`src/rtl/gpu_video_pkg.sv`:
```
// Shared video definitions for the GPU display path: 640x480@60 timing defaults,
// pixel layout, scan-out lock states and the test-pattern bar colours.
package gpu_video_pkg;

  localparam int H_ACTIVE_DEF = 640;
  localparam int H_FP_DEF     = 16;
  localparam int H_SYNC_DEF   = 96;
  localparam int H_BP_DEF     = 48;
  localparam int V_ACTIVE_DEF = 480;
  localparam int V_FP_DEF     = 10;
  localparam int V_SYNC_DEF   = 2;
  localparam int V_BP_DEF     = 33;

  localparam int H_TOTAL = H_ACTIVE_DEF + H_FP_DEF + H_SYNC_DEF + H_BP_DEF;
  localparam int V_TOTAL = V_ACTIVE_DEF + V_FP_DEF + V_SYNC_DEF + V_BP_DEF;

  localparam int COLOR_W = 8;

  typedef struct packed {
    logic [COLOR_W-1:0] r;
    logic [COLOR_W-1:0] g;
    logic [COLOR_W-1:0] b;
  } pixel_t;

  typedef enum logic {
    SEEK   = 1'b0,
    LOCKED = 1'b1
  } scan_state_e;

  // White..black is a binary count where each channel follows one inverted index bit.
  function automatic pixel_t bar_color(input logic [2:0] idx);
    pixel_t p;
    p.r = {COLOR_W{~idx[1]}};
    p.g = {COLOR_W{~idx[2]}};
    p.b = {COLOR_W{~idx[0]}};
    return p;
  endfunction

endpackage

```
`src/rtl/vga_timing_gen.sv`:
```
// Raster counters for the VGA scan-out with unregistered active/sync/frame strobes.
// With VGA_TEST_PATTERN_EN defined it also exports the colour-bar index.
module vga_timing_gen
  import gpu_video_pkg::*;
#(
  parameter int H_ACTIVE = H_ACTIVE_DEF,
  parameter int H_FP     = H_FP_DEF,
  parameter int H_SYNC   = H_SYNC_DEF,
  parameter int H_BP     = H_BP_DEF,
  parameter int V_ACTIVE = V_ACTIVE_DEF,
  parameter int V_FP     = V_FP_DEF,
  parameter int V_SYNC   = V_SYNC_DEF,
  parameter int V_BP     = V_BP_DEF
) (
  input  logic       clk,
  input  logic       reset,
  output logic       active,
  output logic       hs_n,
  output logic       vs_n,
  output logic       frame_start
`ifdef VGA_TEST_PATTERN_EN
  ,
  output logic [2:0] bar_idx
`endif
);

  localparam int LINE_LEN    = H_ACTIVE + H_FP + H_SYNC + H_BP;
  localparam int FRAME_LINES = V_ACTIVE + V_FP + V_SYNC + V_BP;
  localparam int HW          = $clog2(LINE_LEN);
  localparam int VW          = $clog2(FRAME_LINES);

  localparam logic [HW-1:0] H_LAST     = HW'(LINE_LEN - 1);
  localparam logic [HW-1:0] H_ACT_END  = HW'(H_ACTIVE);
  localparam logic [HW-1:0] H_SYNC_BEG = HW'(H_ACTIVE + H_FP);
  localparam logic [HW-1:0] H_SYNC_END = HW'(H_ACTIVE + H_FP + H_SYNC);
  localparam logic [VW-1:0] V_LAST     = VW'(FRAME_LINES - 1);
  localparam logic [VW-1:0] V_ACT_END  = VW'(V_ACTIVE);
  localparam logic [VW-1:0] V_SYNC_BEG = VW'(V_ACTIVE + V_FP);
  localparam logic [VW-1:0] V_SYNC_END = VW'(V_ACTIVE + V_FP + V_SYNC);

  logic [HW-1:0] h_cnt;
  logic [VW-1:0] v_cnt;

  always_ff @(posedge clk or posedge reset) begin
    if (reset) begin
      h_cnt <= '0;
      v_cnt <= '0;
    end else if (h_cnt == H_LAST) begin
      h_cnt <= '0;
      v_cnt <= (v_cnt == V_LAST) ? '0 : v_cnt + 1'b1;
    end else begin
      h_cnt <= h_cnt + 1'b1;
    end
  end

  assign active      = (h_cnt < H_ACT_END) && (v_cnt < V_ACT_END);
  assign hs_n        = !((h_cnt >= H_SYNC_BEG) && (h_cnt < H_SYNC_END));
  assign vs_n        = !((v_cnt >= V_SYNC_BEG) && (v_cnt < V_SYNC_END));
  assign frame_start = (h_cnt == '0) && (v_cnt == '0);

`ifdef VGA_TEST_PATTERN_EN
  // Only meaningful inside the active region; blanking masks the rest.
  assign bar_idx = 3'(32'(h_cnt) / (H_ACTIVE / 8));
`endif

endmodule

```
`src/rtl/vga_scanout.sv`:
```
// VGA back end: locks the pixel stream to the raster and drives the ADV7123 pins.
// Optional colour-bar generator with input tp_sel when VGA_TEST_PATTERN_EN is defined.
module vga_scanout
  import gpu_video_pkg::*;
#(
  parameter int H_ACTIVE = H_ACTIVE_DEF,
  parameter int H_FP     = H_FP_DEF,
  parameter int H_SYNC   = H_SYNC_DEF,
  parameter int H_BP     = H_BP_DEF,
  parameter int V_ACTIVE = V_ACTIVE_DEF,
  parameter int V_FP     = V_FP_DEF,
  parameter int V_SYNC   = V_SYNC_DEF,
  parameter int V_BP     = V_BP_DEF
) (
  input  logic                 clk,
  input  logic                 reset,
  input  logic [3*COLOR_W-1:0] pix_data,
  input  logic                 pix_sof,
  input  logic                 pix_valid,
  output logic                 pix_ready,
  output logic [COLOR_W-1:0]   vga_r,
  output logic [COLOR_W-1:0]   vga_g,
  output logic [COLOR_W-1:0]   vga_b,
  output logic                 vga_hs,
  output logic                 vga_vs,
  output logic                 vga_blank_n,
  output logic                 vga_sync_n,
  output logic                 frame_start,
  output logic                 underflow
`ifdef VGA_TEST_PATTERN_EN
  ,
  input  logic                 tp_sel
`endif
);

  logic active;
  logic hs_n;
  logic vs_n;
  logic origin;
`ifdef VGA_TEST_PATTERN_EN
  logic [2:0] bar_idx;
`endif

  vga_timing_gen #(
    .H_ACTIVE (H_ACTIVE),
    .H_FP     (H_FP),
    .H_SYNC   (H_SYNC),
    .H_BP     (H_BP),
    .V_ACTIVE (V_ACTIVE),
    .V_FP     (V_FP),
    .V_SYNC   (V_SYNC),
    .V_BP     (V_BP)
  ) u_timing (
    .clk         (clk),
    .reset       (reset),
    .active      (active),
    .hs_n        (hs_n),
    .vs_n        (vs_n),
    .frame_start (origin)
`ifdef VGA_TEST_PATTERN_EN
    ,
    .bar_idx     (bar_idx)
`endif
  );

  scan_state_e state;
  scan_state_e next_state;
  logic        err_frame;
  logic        next_err;
  logic        set_underflow;
  logic        ready_c;
  logic        seek_now;
  pixel_t      rgb_next;

  always_ff @(posedge clk or posedge reset) begin
    if (reset) begin
      state     <= SEEK;
      err_frame <= 1'b0;
    end else begin
      state     <= next_state;
      err_frame <= next_err;
    end
  end

  // A spoiled frame drops back to SEEK at the origin and is judged by SEEK rules in that same cycle.
  always_comb begin
    next_state    = state;
    next_err      = err_frame;
    set_underflow = 1'b0;
    ready_c       = 1'b0;
    rgb_next      = '0;
    seek_now      = (state == SEEK) || (origin && err_frame);
    if (origin && err_frame) next_err = 1'b0;
    if (seek_now) begin
      next_state = SEEK;
      if (active) begin
        if (origin && pix_valid && pix_sof) begin
          next_state = LOCKED;
          ready_c    = 1'b1;
          rgb_next   = pixel_t'(pix_data);
        end else if (!pix_sof) begin
          ready_c = 1'b1;
        end
      end
    end else if (active && !err_frame) begin
      if (!pix_valid) begin
        next_err      = 1'b1;
        set_underflow = 1'b1;
      end else if (pix_sof && !origin) begin
        next_err = 1'b1;
      end else begin
        ready_c  = 1'b1;
        rgb_next = pixel_t'(pix_data);
      end
    end
`ifdef VGA_TEST_PATTERN_EN
    if (tp_sel) begin
      next_state    = SEEK;
      next_err      = 1'b0;
      set_underflow = 1'b0;
      ready_c       = 1'b1;
      rgb_next      = active ? bar_color(bar_idx) : '0;
    end
`endif
  end

  assign pix_ready  = ready_c & ~reset;
  assign vga_sync_n = 1'b0;

  always_ff @(posedge clk or posedge reset) begin
    if (reset) begin
      vga_r       <= '0;
      vga_g       <= '0;
      vga_b       <= '0;
      vga_hs      <= 1'b1;
      vga_vs      <= 1'b1;
      vga_blank_n <= 1'b0;
      frame_start <= 1'b0;
      underflow   <= 1'b0;
    end else begin
      vga_r       <= rgb_next.r;
      vga_g       <= rgb_next.g;
      vga_b       <= rgb_next.b;
      vga_hs      <= hs_n;
      vga_vs      <= vs_n;
      vga_blank_n <= active;
      frame_start <= origin;
      if (set_underflow) underflow <= 1'b1;
    end
  end

endmodule
```
`config.mk`:
```
export PLATFORM = ihp-sg13g2
export DESIGN_NAME = vga_scanout
export DESIGN_NICKNAME = d
export VERILOG_FILES = /design/src/rtl/gpu_video_pkg.sv /design/src/rtl/vga_timing_gen.sv /design/src/rtl/vga_scanout.sv
export SDC_FILE = /design/constraint.sdc
export NUM_CORES = 1
export LEC_CHECK = 0
export BUFFER_PORTS_ARGS = -buffer_cell sg13g2_buf_2
export CORE_MARGIN = 24
export CORE_UTILIZATION = 37
export CTS_CLUSTER_SIZE = 4
export DETAILED_ROUTE_END_ITERATION = 10
export MAX_ROUTING_LAYER = Metal4
export SETUP_SLACK_MARGIN = 0.15
export SLEW_MARGIN = 20
export SYNTH_ARGS = -nofsm -noshare
export SYNTH_HDL_FRONTEND = slang
export SYNTH_SLANG_ARGS = --single-unit
```
`constraint.sdc`:
```
create_clock -name clk -period 2.85 [get_ports clk]
set_input_delay 0.57 -clock clk [delete_from_list [all_inputs] [get_ports clk]]
set_output_delay 0.57 -clock clk [all_outputs]
set_load 0.03 [all_outputs]
```
`ihp-sg13g2_excerpts/config.mk`:
```
# Excerpt of ihp-sg13g2/config.mk
# A value set with ?= is a default, which the design's own settings replace.
export DONT_USE_CELLS += \
sg13g2_lgcp_1 \
sg13g2_sighold \
sg13g2_slgcp_1 \
sg13g2_dfrbp_2
export IO_PLACER_V ?= Metal2
export IO_PLACER_H ?= Metal3
export CORE_MARGIN ?= 17.5
export PLACE_DENSITY ?= 0.65
export MIN_ROUTING_LAYER    ?= Metal2
export MAX_ROUTING_LAYER    ?= Metal5
```
`ihp-sg13g2_excerpts/tech.lef`:
```
# Excerpt of ihp-sg13g2/lef/sg13g2_tech.lef
LAYER Metal1
  TYPE ROUTING ;
  DIRECTION HORIZONTAL ;
  PITCH 0.42 ;
  WIDTH 0.16 ;
END Metal1
LAYER Metal2
  TYPE ROUTING ;
  DIRECTION VERTICAL ;
  PITCH 0.48 ;
  WIDTH 0.20 ;
END Metal2
LAYER Metal3
  TYPE ROUTING ;
  DIRECTION HORIZONTAL ;
  PITCH 0.42 ;
  WIDTH 0.20 ;
END Metal3
LAYER Metal4
  TYPE ROUTING ;
  DIRECTION VERTICAL ;
  PITCH 0.48 ;
  WIDTH 0.20 ;
END Metal4
LAYER Metal5
  TYPE ROUTING ;
  DIRECTION HORIZONTAL ;
  PITCH 0.42 ;
  WIDTH 0.20 ;
END Metal5
# Excerpt of ihp-sg13g2/lef/sg13g2_stdcell.lef
SITE CoreSite
  CLASS CORE ;
  SIZE 0.48 BY 3.78 ;
END CoreSite
```
`ihp-sg13g2_excerpts/setRC.tcl`:
```
# Excerpt of ihp-sg13g2/setRC.tcl
# Resistance in kohm and capacitance in pF, per um of wire. Final timing uses extracted values instead.
set_layer_rc -layer Metal2 -resistance 2.53519E-03 -capacitance 1.69121E-04
set_layer_rc -layer Metal3 -resistance 1.54329E-03 -capacitance 1.82832E-04
set_layer_rc -layer Metal4 -resistance 6.31424E-04 -capacitance 1.66454E-04
set_layer_rc -layer Metal5 -resistance 6.84051E-04 -capacitance 8.57431E-05
set_wire_rc -signal -resistance 2.07259E-03 -capacitance 1.73072E-04
set_wire_rc -clock -resistance 2.48603E-03 -capacitance 1.44812E-04
```
`ihp-sg13g2_excerpts/cells.lib`:
```
/* Excerpt of the cell library that the flow read, with its values unchanged. Cells: for some kinds
   of gate, the type with the most total area after synthesis of run 1. Some cells of the worst
   setup path after layout of run 1 are included. Some of that path's arcs have their delay table,
   with only the index points near the path's slews and loads. Of an arc's conditions, only those
   that set its delay on the path are kept. Everything else is left out. */
/* ihp-sg13g2/lib/sg13g2_stdcell_typ_1p20V_25C.lib */
library (sg13g2_stdcell_typ_1p20V_25C) {
  delay_model : table_lookup;
  capacitive_load_unit (1,pf);
  leakage_power_unit : "1pW";
  time_unit : "1ns";
  voltage_unit : "1V";
  nom_temperature : 25;
  nom_voltage : 1.2;
  operating_conditions (sg13g2_stdcell_typ_1p20V_25C) {
    process : 1;
    temperature : 25;
    voltage : 1.2;
  }
  lu_table_template (TIMING_DELAY_7x7ds1) {
    variable_1 : input_net_transition;
    variable_2 : total_output_net_capacitance;
  }
  cell (sg13g2_a22oi_1) {
    area : 10.8486;
    pin (Y) {
      direction : "output";
      function : "!((A1*A2)+(B1*B2))";
      timing () {
        related_pin : "A1";
        timing_sense : negative_unate;
        timing_type : combinational;
        when : "(A2 * B1)";
        cell_fall (TIMING_DELAY_7x7ds1) {
          index_1 ("0.0186, 0.0966, 0.174");
          index_2 ("0.001, 0.0234");
          values ( \
            "0.0444888, 0.13967", \
            "0.0760862, 0.181709", \
            "0.0964667, 0.219119" \
          );
        }
      }
    }
    pin (A1) {
      direction : "input";
      capacitance : 0.00310361;
    }
    pin (A2) {
      direction : "input";
      capacitance : 0.00309569;
    }
    pin (B1) {
      direction : "input";
      capacitance : 0.00303787;
    }
    pin (B2) {
      direction : "input";
      capacitance : 0.00301539;
    }
  }
  cell (sg13g2_and2_2) {
    area : 10.8864;
    pin (X) {
      direction : "output";
      function : "(A*B)";
      timing () {
        related_pin : "A";
        timing_sense : positive_unate;
        timing_type : combinational;
        cell_rise (TIMING_DELAY_7x7ds1) {
          index_1 ("0.174, 0.3294");
          index_2 ("0.001, 0.0468");
          values ( \
            "0.144467, 0.225039", \
            "0.182449, 0.26686" \
          );
        }
      }
    }
    pin (A) {
      direction : "input";
      capacitance : 0.00253864;
    }
    pin (B) {
      direction : "input";
      capacitance : 0.00255322;
    }
  }
  cell (sg13g2_and4_1) {
    area : 14.5152;
    cell_leakage_power : 151.909;
    pin (X) {
      direction : "output";
      function : "(A*B*C*D)";
    }
    pin (A) {
      direction : "input";
      capacitance : 0.00236977;
    }
    pin (B) {
      direction : "input";
      capacitance : 0.00249579;
    }
    pin (C) {
      direction : "input";
      capacitance : 0.00249119;
    }
    pin (D) {
      direction : "input";
      capacitance : 0.00249915;
    }
  }
  cell (sg13g2_buf_2) {
    area : 9.072;
    pin (X) {
      direction : "output";
      function : "A";
      timing () {
        related_pin : "A";
        timing_sense : positive_unate;
        timing_type : combinational;
        cell_rise (TIMING_DELAY_7x7ds1) {
          index_1 ("0.0966, 0.174");
          index_2 ("0.001, 0.0468, 0.078");
          values ( \
            "0.0935084, 0.164723, 0.20844", \
            "0.117733, 0.190429, 0.234213" \
          );
        }
      }
    }
    pin (A) {
      direction : "input";
      capacitance : 0.00261926;
    }
  }
  cell (sg13g2_dfrbpq_1) {
    area : 48.9888;
    cell_leakage_power : 510.516;
    pin (Q) {
      direction : "output";
      function : "IQ";
      timing () {
        related_pin : "CLK";
        timing_sense : non_unate;
        timing_type : rising_edge;
        cell_fall (TIMING_DELAY_7x7ds1) {
          index_1 ("0.0186, 0.0966");
          index_2 ("0.001, 0.0234, 0.039");
          values ( \
            "0.154285, 0.209118, 0.243731", \
            "0.191894, 0.246853, 0.281603" \
          );
        }
      }
    }
    pin (CLK) {
      direction : "input";
      capacitance : 0.00276968;
    }
    pin (D) {
      direction : "input";
      capacitance : 0.00141962;
    }
    pin (RESET_B) {
      direction : "input";
      capacitance : 0.00508666;
    }
    ff (IQ,IQN) {
      clear : "RESET_B'";
      clocked_on : "CLK";
      next_state : "D";
    }
  }
  cell (sg13g2_nand2_1) {
    area : 7.2576;
    cell_leakage_power : 81.2456;
    pin (Y) {
      direction : "output";
      function : "!(A*B)";
    }
    pin (A) {
      direction : "input";
      capacitance : 0.00288593;
    }
    pin (B) {
      direction : "input";
      capacitance : 0.00297812;
    }
  }
  cell (sg13g2_nor3_2) {
    area : 16.3296;
    cell_leakage_power : 185.71;
    pin (Y) {
      direction : "output";
      function : "!(A+B+C)";
    }
    pin (A) {
      direction : "input";
      capacitance : 0.00575969;
    }
    pin (B) {
      direction : "input";
      capacitance : 0.0057518;
    }
    pin (C) {
      direction : "input";
      capacitance : 0.00557185;
    }
  }
  cell (sg13g2_nor4_2) {
    area : 21.7728;
    pin (Y) {
      direction : "output";
      function : "!(A+B+C+D)";
      timing () {
        related_pin : "A";
        timing_sense : negative_unate;
        timing_type : combinational;
        cell_rise (TIMING_DELAY_7x7ds1) {
          index_1 ("0.0186, 0.0966");
          index_2 ("0.001, 0.0468, 0.078");
          values ( \
            "0.111204, 0.386114, 0.570494", \
            "0.13666, 0.41212, 0.597162" \
          );
        }
      }
    }
    pin (A) {
      direction : "input";
      capacitance : 0.00575888;
    }
    pin (B) {
      direction : "input";
      capacitance : 0.00571716;
    }
    pin (C) {
      direction : "input";
      capacitance : 0.00567206;
    }
    pin (D) {
      direction : "input";
      capacitance : 0.00553397;
    }
  }
  cell (sg13g2_xnor2_1) {
    area : 14.5152;
    cell_leakage_power : 194.767;
    pin (Y) {
      direction : "output";
      function : "!(A^B)";
    }
    pin (A) {
      direction : "input";
      capacitance : 0.00562179;
    }
    pin (B) {
      direction : "input";
      capacitance : 0.00508831;
    }
  }
}
```
# == Word-level counts from Yosys, hierarchy flattened ==
# Cells that the tools add are included.
# W data, S select, Z words.
# classes
n_addsub,2
mul,0
div_mod_pow,0
magnitude_cmp,6
eq_ne,2
n_shift,0
mux,25
bitwise_logic,3
reduce_logical,16
# ops
cell,count
$mux W24,6
$add A10 B1 Y10 const B,2
$eq A10 B10 Y1 const B,2
$logic_not A10 Y1,2
$lt A10 B10 Y1 const B,2
$lt A10 B9 Y1 const B,2
$mux W10,2
$mux W1,17
$ge A10 B10 Y1 const B,1
$ge A10 B9 Y1 const B,1
$logic_and A1 B1 Y1,9
$logic_not A1 Y1,4
$not A1 Y1,2
$and A1 B1 Y1,1
$logic_or A1 B1 Y1,1
# totals
register_bits,51
latch_bits,0
mem_bits_rw,0
rom_bits,0
inputBits,28
out_inout_bits,31
elab_cells,66
n_memories,0

# == Depth between registers and ports, before layout ==
# Gate-level depths: netlist of run 1.
# depth
word_depth,9
ltp_mapped,7
depth_no_buf,4

# == By module ==
# A second synthesis of run 1 with hierarchy kept.
# unflattened
cells_unflattened,221
area_unflattened_um2,4242.0
# by_module_without_submodules
module,instances,cells_per_inst,area_per_inst_um2,seq_area_each_um2
vga_scanout,1,112,2324.2,1518.7
vga_timing_gen,1,109,1917.8,979.8

# == Least setup slack after synthesis of run 1 ==
# OpenSTA, ideal clock, no wires.
# synth_path
path_kind,in2out
start,input port reset
end,output port pix_ready
t_arrival_ps,1817
required_time_ps,2280
slack_ps,463
cell_stages,3
n_path_buf,0
cell_sequence,inv_1 -> o21ai_1 -> nor3_1
# synth_between
elab_chain_len,2
# synth_rtl
item,line_no,rtl
from (decl),vga_scanout.sv:16,"input logic reset,"
$not A1 Y1,vga_scanout.sv:127,assign pix_ready = ready_c & ~reset;
$and A1 B1 Y1,vga_scanout.sv:127,
to (decl),vga_scanout.sv:20,"output logic pix_ready,"
# Every way passes these cells.

# == Final worst setup path of run 1 ==
# layout_path
start,register u_timing.v_cnt[0]
end,output port pix_ready
# layout_between
elab_chain_len,9
word_cells_on_any_way,18
cone_classes,order compare (1); mux (6); bitwise (1); reduce/logical (10)
# layout_rtl
item,line_no,rtl
from (decl),vga_timing_gen.sv:42,logic [VW-1:0] v_cnt;
from (signal assigned),vga_timing_gen.sv:50,v_cnt <= (v_cnt == V_LAST) ? '0 : v_cnt + 1'b1;
"parallel branches: the longest is 7 deep, another holds $lt A10 B9 Y1",--,
$mux W1 (*),vga_scanout.sv:94,if (seek_now) begin
$and A1 B1 Y1 (*),vga_scanout.sv:127,
# Every way passes the cells marked *.

# == The excerpt's cells in the synthesized netlist of run 1 ==
# synth_cell_usage
lib_cell,count,area_um2
dfrbpq_1,51,2498.4
nor3_2,22,359.3
nand2_1,34,246.8
xnor2_1,9,130.6
and4_1,6,87.1
nor4_2,2,43.5
a22oi_1,3,32.5
buf_2,3,27.2
and2_2,1,10.9
other types (25),100,1014.2
total,231,4450.6

# == Cell delays on the worst setup path of the routed design of run 1 ==
# With extracted wires. A load is pins plus wire; the timer also models wire resistance, so a delay can differ from the table's value at that load.
# layout_path_start
path_kind,reg2out
launch_clk_at_ns,0.2247
# layout_path_arcs
lib_cell,pins,edge_in_out,wire_delay_in_ns,input_slew_ns,load_cap_pF,arc_delay_ns
dfrbpq_1,CLK to Q,rise to fall,0.0000,0.0497,0.0292,0.2368
nor4_2,A to Y,fall to rise,0.0006,0.0952,0.0266,0.2898
and2_2,A to X,rise to rise,0.0002,0.2732,0.0238,0.2099
a22oi_1,A1 to Y,rise to fall,0.0003,0.0709,0.0035,0.0770
nor3_1,C to Y,fall to rise,0.0000,0.0604,0.0061,0.1147
buf_2,A to X,rise to rise,0.0001,0.1172,0.0329,0.1496
# layout_capture
t_arrival_ns,1.3042
required_time_ns,2.2800
slack_ns,0.9758

==> results of run 1 <==
==> synth_stat cells <==
master | count | area, sq um
inv_1 | 12 | 65.3
and4_1 | 6 | 87.1
buf_1 | 3 | 21.8
and2_1 | 8 | 72.6
xor2_1 | 4 | 58.1
tielo | 1 | 7.26
dfrbpq_1 | 51 | 2500
dlygate4sd2_1 | 2 | 29.0
nand3b_1 | 2 | 25.4
nand2b_1 | 1 | 9.07
nor3_2 | 22 | 359
a22oi_1 | 3 | 32.5
buf_4 | 4 | 58.1
and2_2 | 1 | 10.9
buf_2 | 3 | 27.2
nor2b_1 | 2 | 18.1
xnor2_1 | 9 | 131
nand3_1 | 13 | 118
a21oi_2 | 1 | 14.5
buf_8 | 3 | 70.8
or2_1 | 1 | 9.07
nor3_1 | 10 | 90.7
nor4_1 | 4 | 43.5
o21ai_1 | 4 | 36.3
nand2_1 | 34 | 247
nand4_1 | 6 | 65.3
and3_1 | 4 | 50.8
mux2_1 | 1 | 18.1
nor4_2 | 2 | 43.5
a221oi_1 | 1 | 14.5
or4_1 | 1 | 14.5
nor2_1 | 5 | 36.3
a21oi_1 | 6 | 54.4
a21o_1 | 1 | 12.7
==> report_power, final <==
group / total, mW / switching (mW) / internal, mW
combinational: 0.0658 / 0.0421 / 0.0237
sequential: 0.963 / 0.00142 / 0.962
clock: 0.273 / 0.151 / 0.122
total: 1.30 / 0.195 / 1.11
==> per-stage QoR <==
step                      hold slack [ns]  setup WS, ns  power [mW]  area (sq um)
after global routing                0.336         0.834        1.34          5060
after CTS                           0.319         0.956        1.31          5060
after floorplan                     0.279         0.463        1.02          4450
after global placement              0.290          1.16        1.04          4900
after detailed placement            0.303          1.16        1.04          4900
final                               0.314         0.976        1.30          5060
==> worst max-delay path, delay by kind of cell, from the launching register on <==
kind                   cells  cell delay [ns]
AND/OR/NAND/NOR            3             0.61
flip-flops                 1             0.24
buffers and inverters      1             0.15
AO/OA/AOI/OAI              1             0.08
==> registers in the layout, indices dropped and copies added, names as in the netlist <==
signal and cells:
vga_g 8, vga_r 8, vga_blank_n 1, vga_hs 1, vga_b 8, u_timing.h_cnt 10
state 1, vga_vs 1, u_timing.v_cnt 10, err_frame 1, frame_start 1, underflow 1
==> per-layer routing <==
layer / vias up / routed length [um] / global-route usage [%]
Metal1: 980 / - / -
Metal2: 814 / 3340 / 8.85
Metal3: 20 / 4030 / 7.54
Metal4: 0 / 115 / 0
Metal5: - / 0 / -
==> layout by cell type, fill, tap and decap left out, types with 2 or more instances in the layout <==
| master | n |
|---|---|
| xor2_1 | 4 |
| a22oi_1 | 3 |
| dfrbpq_1 | 51 |
| nand4_1 | 6 |
| buf_1 | 19 |
| nor2b_1 | 2 |
| xnor2_1 | 9 |
| nor2_1 | 5 |
| buf_2 | 57 |
| and4_1 | 6 |
| nor4_2 | 2 |
| a21oi_1 | 6 |
| nor3_1 | 10 |
| buf_4 | 9 |
| and3_1 | 4 |
| and2_1 | 8 |
| nand2_1 | 34 |
| nand3_1 | 13 |
| inv_1 | 17 |
| o21ai_1 | 4 |
| nand3b_1 | 2 |
| nor4_1 | 4 |
| nor3_2 | 22 |
==> worst min path at each step <==
stage | from | to | slack (ns) | cells after the start
after floorplan | u_timing.h_cnt[3] | u_timing.h_cnt[3] | 0.28 | 1
after global placement | u_timing.h_cnt[3] | u_timing.h_cnt[3] | 0.29 | 1
after global routing | u_timing.h_cnt[0] | u_timing.h_cnt[0] | 0.34 | 1
after detailed placement | underflow | underflow | 0.30 | 1
after CTS | underflow | underflow | 0.32 | 1
final | u_timing.v_cnt[8] | u_timing.v_cnt[8] | 0.31 | 1
==> area by class of cell <==
class	count	area [sq um]
Fill cell	707	6530
Sequential cell	51	2500
Clock inverter	5	27.2
Multi-Input combinational cell	152	1670
Timing Repair Buffer	76	655
Tie cell	1	7.26
Inverter	12	65.3
Clock buffer	9	131
==> kinds of logic after synthesis <==
logic type	count (synthesis)	synth area share (%)
compound gates	16	3.71
xor+xnor	13	4.24
buf+inv	27	6.12
flops	51	56.1
mux	1	0.408
other cells	1	0.163
simple gates	122	29.2
==> reports/results.ini, run 1 <==
[worst_setup_path]
cp.required_ns = 2.28
cp_cell_sequence = nor4_2 -> and2_2 -> a22oi_1 -> nor3_1 -> buf_2
r2r-start = u_timing.h_cnt[5]
start_kind = flip-flop
reg2reg_depth = 6
cp-end-kind = output port
slowest_stage = nor4_2
crit_path_start = u_timing.v_cnt[0]
rr_endpoint = vga_b[6]
crit_type = reg -> out
r2r_slack_ns = 1.29
arrival_ns = 1.30
slowest_delay_ns = 0.29
worst-path-max-fanout = 6
crit_end = pix_ready

[floorplanning]
die_h_um = 158
tapCellCount = 0
die_w_um = 158
start_util_pct = 38.4
num_rows = 28
design.core.area_sq_um = 11600
dieArea_sq_um = 24900
io_pins = 59

[finish]
syn_to_final_growth_pct = 13.6
layout.nets = 331
final_util_pct = 43.7
stdcell_count = 306
antenna_cells = 0
drive_gt1_share_pct = 30.1

[timing]
fin_crit_ns = 1.87
tightest_slew_ns = 0.273
setup_tns_ns = 0
drv_slew = 0
max_freq_mhz = 534
hold_viol = 0
setup_viol = 0
maxSlewHeadroom_pct = 89.1
finalClockSkew_ns = 0.00457
rsz0062_at_grt = false
drv_fanout = 0
fin_crit_sh_pct = 65.8

[drt]
wl_per_cell_um = 24.5
ant_nets = 0
drt-total-wl_um = 7490
drc = 0
first_iter_violations = 116
first_pass_iters = 4
via_per_inst = 5.93
routed-via-count = 1814

[power]
vdd_drop_max_uv = 4150
p_per_area_nw_per_um2 = 258
p_leak_nw = 429

[synth]
ys_warn_count = 1
avgSynthCellArea_sq_um = 19.3
syn_area_sq_um = 4450
ys_seq_area_share_pct = 56.1
synth_nets = 259
synthCells = 231
ys_ff_latch = 51
yosysUniqueCellTypes = 34

[clocking]
cts_buffer_depth = 2
cts_root_buf = buf_4
insertion_delay_ns = 0.23
cts_tree = done
cts_num_sinks = 51
cts_setup_buffers = 0
path_clk_slew_ns = 0.05
numCtsBuffers = 9
ctsHoldBuffers = 0
cts_resized = 0
ctsHtreeMaxLevel = 3

[place]
place_hpwl_um = 5940
gp_congestion = 0.664
portBuffers = 57
placedCellCount = 292

[run_status]
status = finished clean

[grt]
antenna_found_initial = 0
grt_use_total_pct = 5.65
grt_pass1_wl_um = 11400
grt_max_degree = 9
grt_pass1_vias = 1943
grt.overflow.total = 0

[run]
cap_violations = 0

[min_path]
hold_class = reg -> reg

Note: power is estimated with default switching activity, not from simulation.
==> run 2, diff against run 1 <==
==> constraint.sdc (replaced) <==
create_clock -name clk -period 1.7 [get_ports clk]
set_input_delay 0.34 -clock clk [delete_from_list [all_inputs] [get_ports clk]]
set_output_delay 0.34 -clock clk [all_outputs]
set_load 0.03 [all_outputs]
==> run 2 against run 1 <==
- critical path depth unchanged
- core utilization rose by 0.97 points
- flip-flop and latch count unchanged
- combinational power rose by 73%
- sequential power up 68%
==> reports/results.ini, run 2 (synthesis results as in run 1) <==
[worst_setup_path]
slowest_delay_ns = 0.23
start_kind = flip-flop
cp_cell_sequence = nor4_2 -> and4_2 -> a22oi_1 -> nor3_1 -> buf_2
path_buf_inv = 1
crit_family = simple AND/OR/NAND/NOR gates
worst-path-max-fanout = 7
cp-end-kind = output port
arrival_ns = 1.12
crit_type = reg -> out
slowest_stage = dfrbpq_2
cp.required_ns = 1.36

[grt]
grt_pass1_wl_um = 12400
grt_use_total_pct = 6.23
grt_max_degree = 9
antenna_found_initial = 0
grt_pass1_vias = 1930
grt.overflow.total = 0

[floorplanning]
start_util_pct = 38.4
num_rows = 28
design.core.area_sq_um = 11600
die_w_um = 158
dieArea_sq_um = 24900
tapCellCount = 0
die_h_um = 158
io_pins = 59

[power]
p_int_mw = 1.86
switchingPower_mw = 0.345
p_leak_nw = 423
p_per_area_nw_per_um2 = 426
swShare_pct = 15.7
vdd_drop_max_uv = 3170
clkPwrFrac_pct = 21.5
p_seq_share_pct = 73.3
combPwrFrac_pct = 5.2

[drt]
ant_nets = 0
drc = 0
via_per_inst = 6.06
routed-via-count = 1922
dr_wl_metal3_um = 4140
wl_metal4_um = 252
metal2_length_um = 3940
first_pass_iters = 4
first_iter_violations = 133
drt-total-wl_um = 8330
wl_per_cell_um = 26.3

[clocking]
insertion_delay_ns = 0.24
numCtsBuffers = 9
ctsHoldBuffers = 0
path_clk_slew_ns = 0.05
ctsHtreeMaxLevel = 3
cts_root_buf = buf_4
cts_buffer_depth = 2
cts_num_sinks = 51
cts_tree = done

[timing]
finalClockSkew_ns = 0.00909
rsz0062_at_grt = false
fin_crit_sh_pct = 86.1
hold_viol = 0
setup_tns_ns = 0
maxSlewHeadroom_pct = 87.6
setup_ws_ns = 0.236
fin_crit_ns = 1.46
tightest_slew_ns = 0.312
max_freq_mhz = 683
whs_ns = 0.257
drv_slew = 0
setup_viol = 0
drv_fanout = 0

[place]
place_hpwl_um = 6250
preCtsSetupSlack_ns = 0.357
portBuffers = 57
gp_congestion = 0.653

[finish]
antenna_cells = 0
syn_to_final_growth_pct = 16.1
top_regs = u_timing.h_cnt: 10 flops, u_timing.v_cnt: 10 flops
layout.nets = 342
drive_gt1_share_pct = 33.1
most-common-layout-cells = buf_2 (57), dfrbpq_1 (41), nand2_1 (34), buf_1 (30), nor3_2 (22)
mostFrequentLayoutCell = buf_2
final_util_pct = 44.6

[run]
cap_violations = 0

[run_status]
status = finished clean

[min_path]
hold_class = in -> reg

## run 2: worst paths after layout
check / cells after the start / end / slack (ns) / startpoint
max in group asynchronous: 4 / u_timing.v_cnt[9] / 0.78 / reset
min reg2reg: 1 / u_timing.h_cnt[0] / 0.30 / u_timing.h_cnt[0]
min in group asynchronous: 2 / vga_hs / 0.36 / reset
max: 5 / pix_ready / 0.24 / u_timing.h_cnt[4]
max reg2reg: 6 / vga_g[3] / 0.36 / u_timing.h_cnt[4]
min: 3 / vga_b[0] / 0.26 / pix_data[0]
## run 2: area by class of cell
| type | instances | area (sq um) |
|---|---|---|
| Fill cell | 704 | 6410 |
| Sequential cell | 51 | 2520 |
| Multi-Input combinational cell | 152 | 1690 |
| Timing Repair Buffer | 87 | 735 |
| Clock buffer | 9 | 131 |
| Inverter | 12 | 67.1 |
| Clock inverter | 5 | 27.2 |
| Tie cell | 1 | 7.26 |
## run 2: metrics by stage
stage               total power [mW]  cells  cell area (sq um)
floorplan                       1.71    231               4450
global placement                1.75    293               4910
detailed placement              1.75    293               4910
CTS                             2.22    309               5080
global route                    2.27    317               5170
finish                          2.20    317               5170
## run 2: power groups by stage
stage | combinational (mW) | clock, mW | sequential (mW)
final | 0.114 | 0.474 | 1.62
after global routing | 0.125 | 0.535 | 1.61
after CTS | 0.116 | 0.487 | 1.61
after detailed placement | 0.115 | 0 | 1.64
after global placement | 0.115 | 0 | 1.64
after floorplan | 0.0574 | 0 | 1.65
## run 2: routing by layer
metal   vias up  part of all wire, %  GRT usage, %
Metal5        -                    0             -
Metal2      883                   47          10.5
Metal3       38                   50          7.75
Metal4        0                  3.0             0
Metal1     1001                    -             -
## run 2: what timing repair did
item	CTS	global route
setup buffers	2	8
gates resized for setup	2	10
setup endpoints to repair	1	1
endpoints found under the hold margin	0	0
pin swaps	2	4
gates cloned	0	0
## run 2: worst register-to-register path, delay by kind of cell (launching register included)
family          cells  stage delay, ns
simple gates        3            0.47
buf+inv             2            0.36
flops               1            0.23
compound gates      1            0.15
==> run 3, diff against run 2 <==
--- a/config.mk
+++ b/config.mk
@@ -5,11 +5,11 @@
 export SDC_FILE = /design/constraint.sdc
 export NUM_CORES = 1
 export LEC_CHECK = 0
-export BUFFER_PORTS_ARGS = -buffer_cell sg13g2_buf_2
 export CORE_MARGIN = 24
 export CORE_UTILIZATION = 37
 export CTS_CLUSTER_SIZE = 4
 export DETAILED_ROUTE_END_ITERATION = 10
+export DONT_BUFFER_PORTS = 1
 export MAX_ROUTING_LAYER = Metal4
 export SETUP_SLACK_MARGIN = 0.15
 export SLEW_MARGIN = 20
==> run 3 against run 2 <==
- clock skew up 0.00056 ns
- setup slack improved by 0.024 ns
- first-iteration DRC count is 59% lower
- wire length is 11% lower
- sequential share of layout area is 5.4 points higher
- non-clock buffer count fell by 58
- critical path depth stayed put
- combinational power is 50% lower
- count of clock-buffer cells in the layout is the same
- cell count fell by 18%
- power decreased by 2.3%
- highest routed layer unchanged
==> reports/results.ini, run 3 (synthesis results as in run 1) <==
[run_status]
status = finished clean

[drt]
via_per_inst = 6.55
wl_per_cell_um = 28.5
first_pass_iters = 4
drt-total-wl_um = 7370
first_iter_violations = 55
ant_nets = 0
routed-via-count = 1696
drc = 0

[timing]
setup_tns_ns = 0
whs_ns = 0.197
rsz0062_at_grt = false
fin_crit_ns = 1.44
max_freq_mhz = 694
finalClockSkew_ns = 0.00965
drv_slew = 0
maxSlewHeadroom_pct = 88.5
setup_viol = 0
tightest_slew_ns = 0.288
drv_fanout = 0
fin_crit_sh_pct = 84.7
hold_viol = 0

[clocking]
ctsHoldBuffers = 0
numCtsBuffers = 9
cts_root_buf = buf_4
cts_num_sinks = 51
ctsHtreeMaxLevel = 3
path_clk_slew_ns = 0.05
cts_tree = done
cts_buffer_depth = 2
insertion_delay_ns = 0.24

[floorplanning]
die_w_um = 158
tapCellCount = 0
design.core.area_sq_um = 11600
start_util_pct = 38.4
die_h_um = 158
dieArea_sq_um = 24900
num_rows = 28
io_pins = 59

[power]
p_leak_nw = 454
vdd_drop_max_uv = 4210
p_total_mw = 2.15
p_per_area_nw_per_um2 = 462

[worst_setup_path]
crit_type = reg -> out
path_buf_inv = 1
start_kind = flip-flop
worst-path-max-fanout = 5
cp.depth = 5
reg2reg_depth = 6
r2r_slack_ns = 0.38
slowest_stage = and4_2
r2r-start = u_timing.h_cnt[1]
cp-end-kind = output port
slowest_delay_ns = 0.22
cp_cell_sequence = nor4_2 -> and4_2 -> a22oi_1 -> nor3_2 -> buf_2
rr_endpoint = vga_g[2]
cp.required_ns = 1.36
crit_family = simple AND/OR/NAND/NOR gates
arrival_ns = 1.10

[grt]
grt_pass1_wl_um = 10800
top_usage_layer = Metal2
grt_max_degree = 30
antenna_found_initial = 0
grt_use_total_pct = 5.53
grt_use_metal2_pct = 9.09
grt_pass1_vias = 1634
grt.overflow.total = 0
grtUsagemetal4_pct = 0
grtUsagemetal3_pct = 7.04

[finish]
syn_to_final_growth_pct = 4.69
mostFrequentLayoutCell = dfrbpq_1
top_regs = u_timing.h_cnt: 10 flops, u_timing.v_cnt: 10 flops
layout.nets = 284
most-common-layout-cells = dfrbpq_1 (40), nand2_1 (34), buf_1 (28), nor3_2 (23), inv_1 (16)
final_util_pct = 40.2
finalInstanceArea_sq_um = 4660
antenna_cells = 0
drive_gt1_share_pct = 20.1

[min_path]
hold_depth = 2
min_from = pix_data[1]
hold_class = in -> reg
min_to = vga_b[1]

[place]
portBuffers = 0
place_hpwl_um = 5570
gp_congestion = 0.649
placed_area_sq_um = 4370

[run]
cap_violations = 0

run 3: changes by cell type in the layout (fill, tap and decap cells not counted), sizes merged:
cell / delta
buf: -58
run 3: timing repair:
action                                  4_1_cts  5_1_grt
resized for setup                             2       14
pin swaps                                     2        3
setup buffers                                 2       10
endpoints found under the setup margin        1        1
run 3: how the worst max path moves through the flow:
| stage | startpoint | end | slack [ns] |
|---|---|---|---|
| 2_1_floorplan | reset | pix_ready | 0.18 |
| 3_3_place_gp | u_timing.h_cnt[5] | pix_ready | 0.36 |
| 3_5_place_dp | u_timing.h_cnt[5] | pix_ready | 0.32 |
| 4_1_cts | u_timing.v_cnt[3] | pix_ready | 0.16 |
| 5_1_grt | u_timing.v_cnt[8] | pix_ready | 0.19 |
| 6_report | u_timing.h_cnt[1] | pix_ready | 0.26 |
run 3: through the flow:
| step | setup slack [ns] | instances |
|---|---|---|
| 2_1_floorplan | 0.181 | 231 |
| 3_3_place_gp | 0.356 | 233 |
| 3_5_place_dp | 0.320 | 233 |
| 4_1_cts | 0.162 | 249 |
| 5_1_grt | 0.188 | 259 |
| 6_report | 0.260 | 259 |
run 3: final cells by class:
class | count | area, sq um
Timing Repair Buffer | 29 | 212
Inverter | 12 | 67.1
Sequential cell | 51 | 2520
Multi-Input combinational cell | 152 | 1700
Tie cell | 1 | 7.26
Fill cell | 694 | 6920
Clock buffer | 9 | 131
Clock inverter | 5 | 27.2
run 3: layer usage:
layer   vias up  wire, um  share of wire [%]
Metal5        -         0                  0
Metal3       29      3830                 52
Metal2      780      3460                 47
Metal1      887         -                  -
Metal4        0        91                1.2
run 3: where the power goes:
part           total, mW  switching, mW  internal [mW]
Combinational     0.0570         0.0417         0.0153
Clock              0.463          0.258          0.204
Sequential          1.63         0.0192           1.62
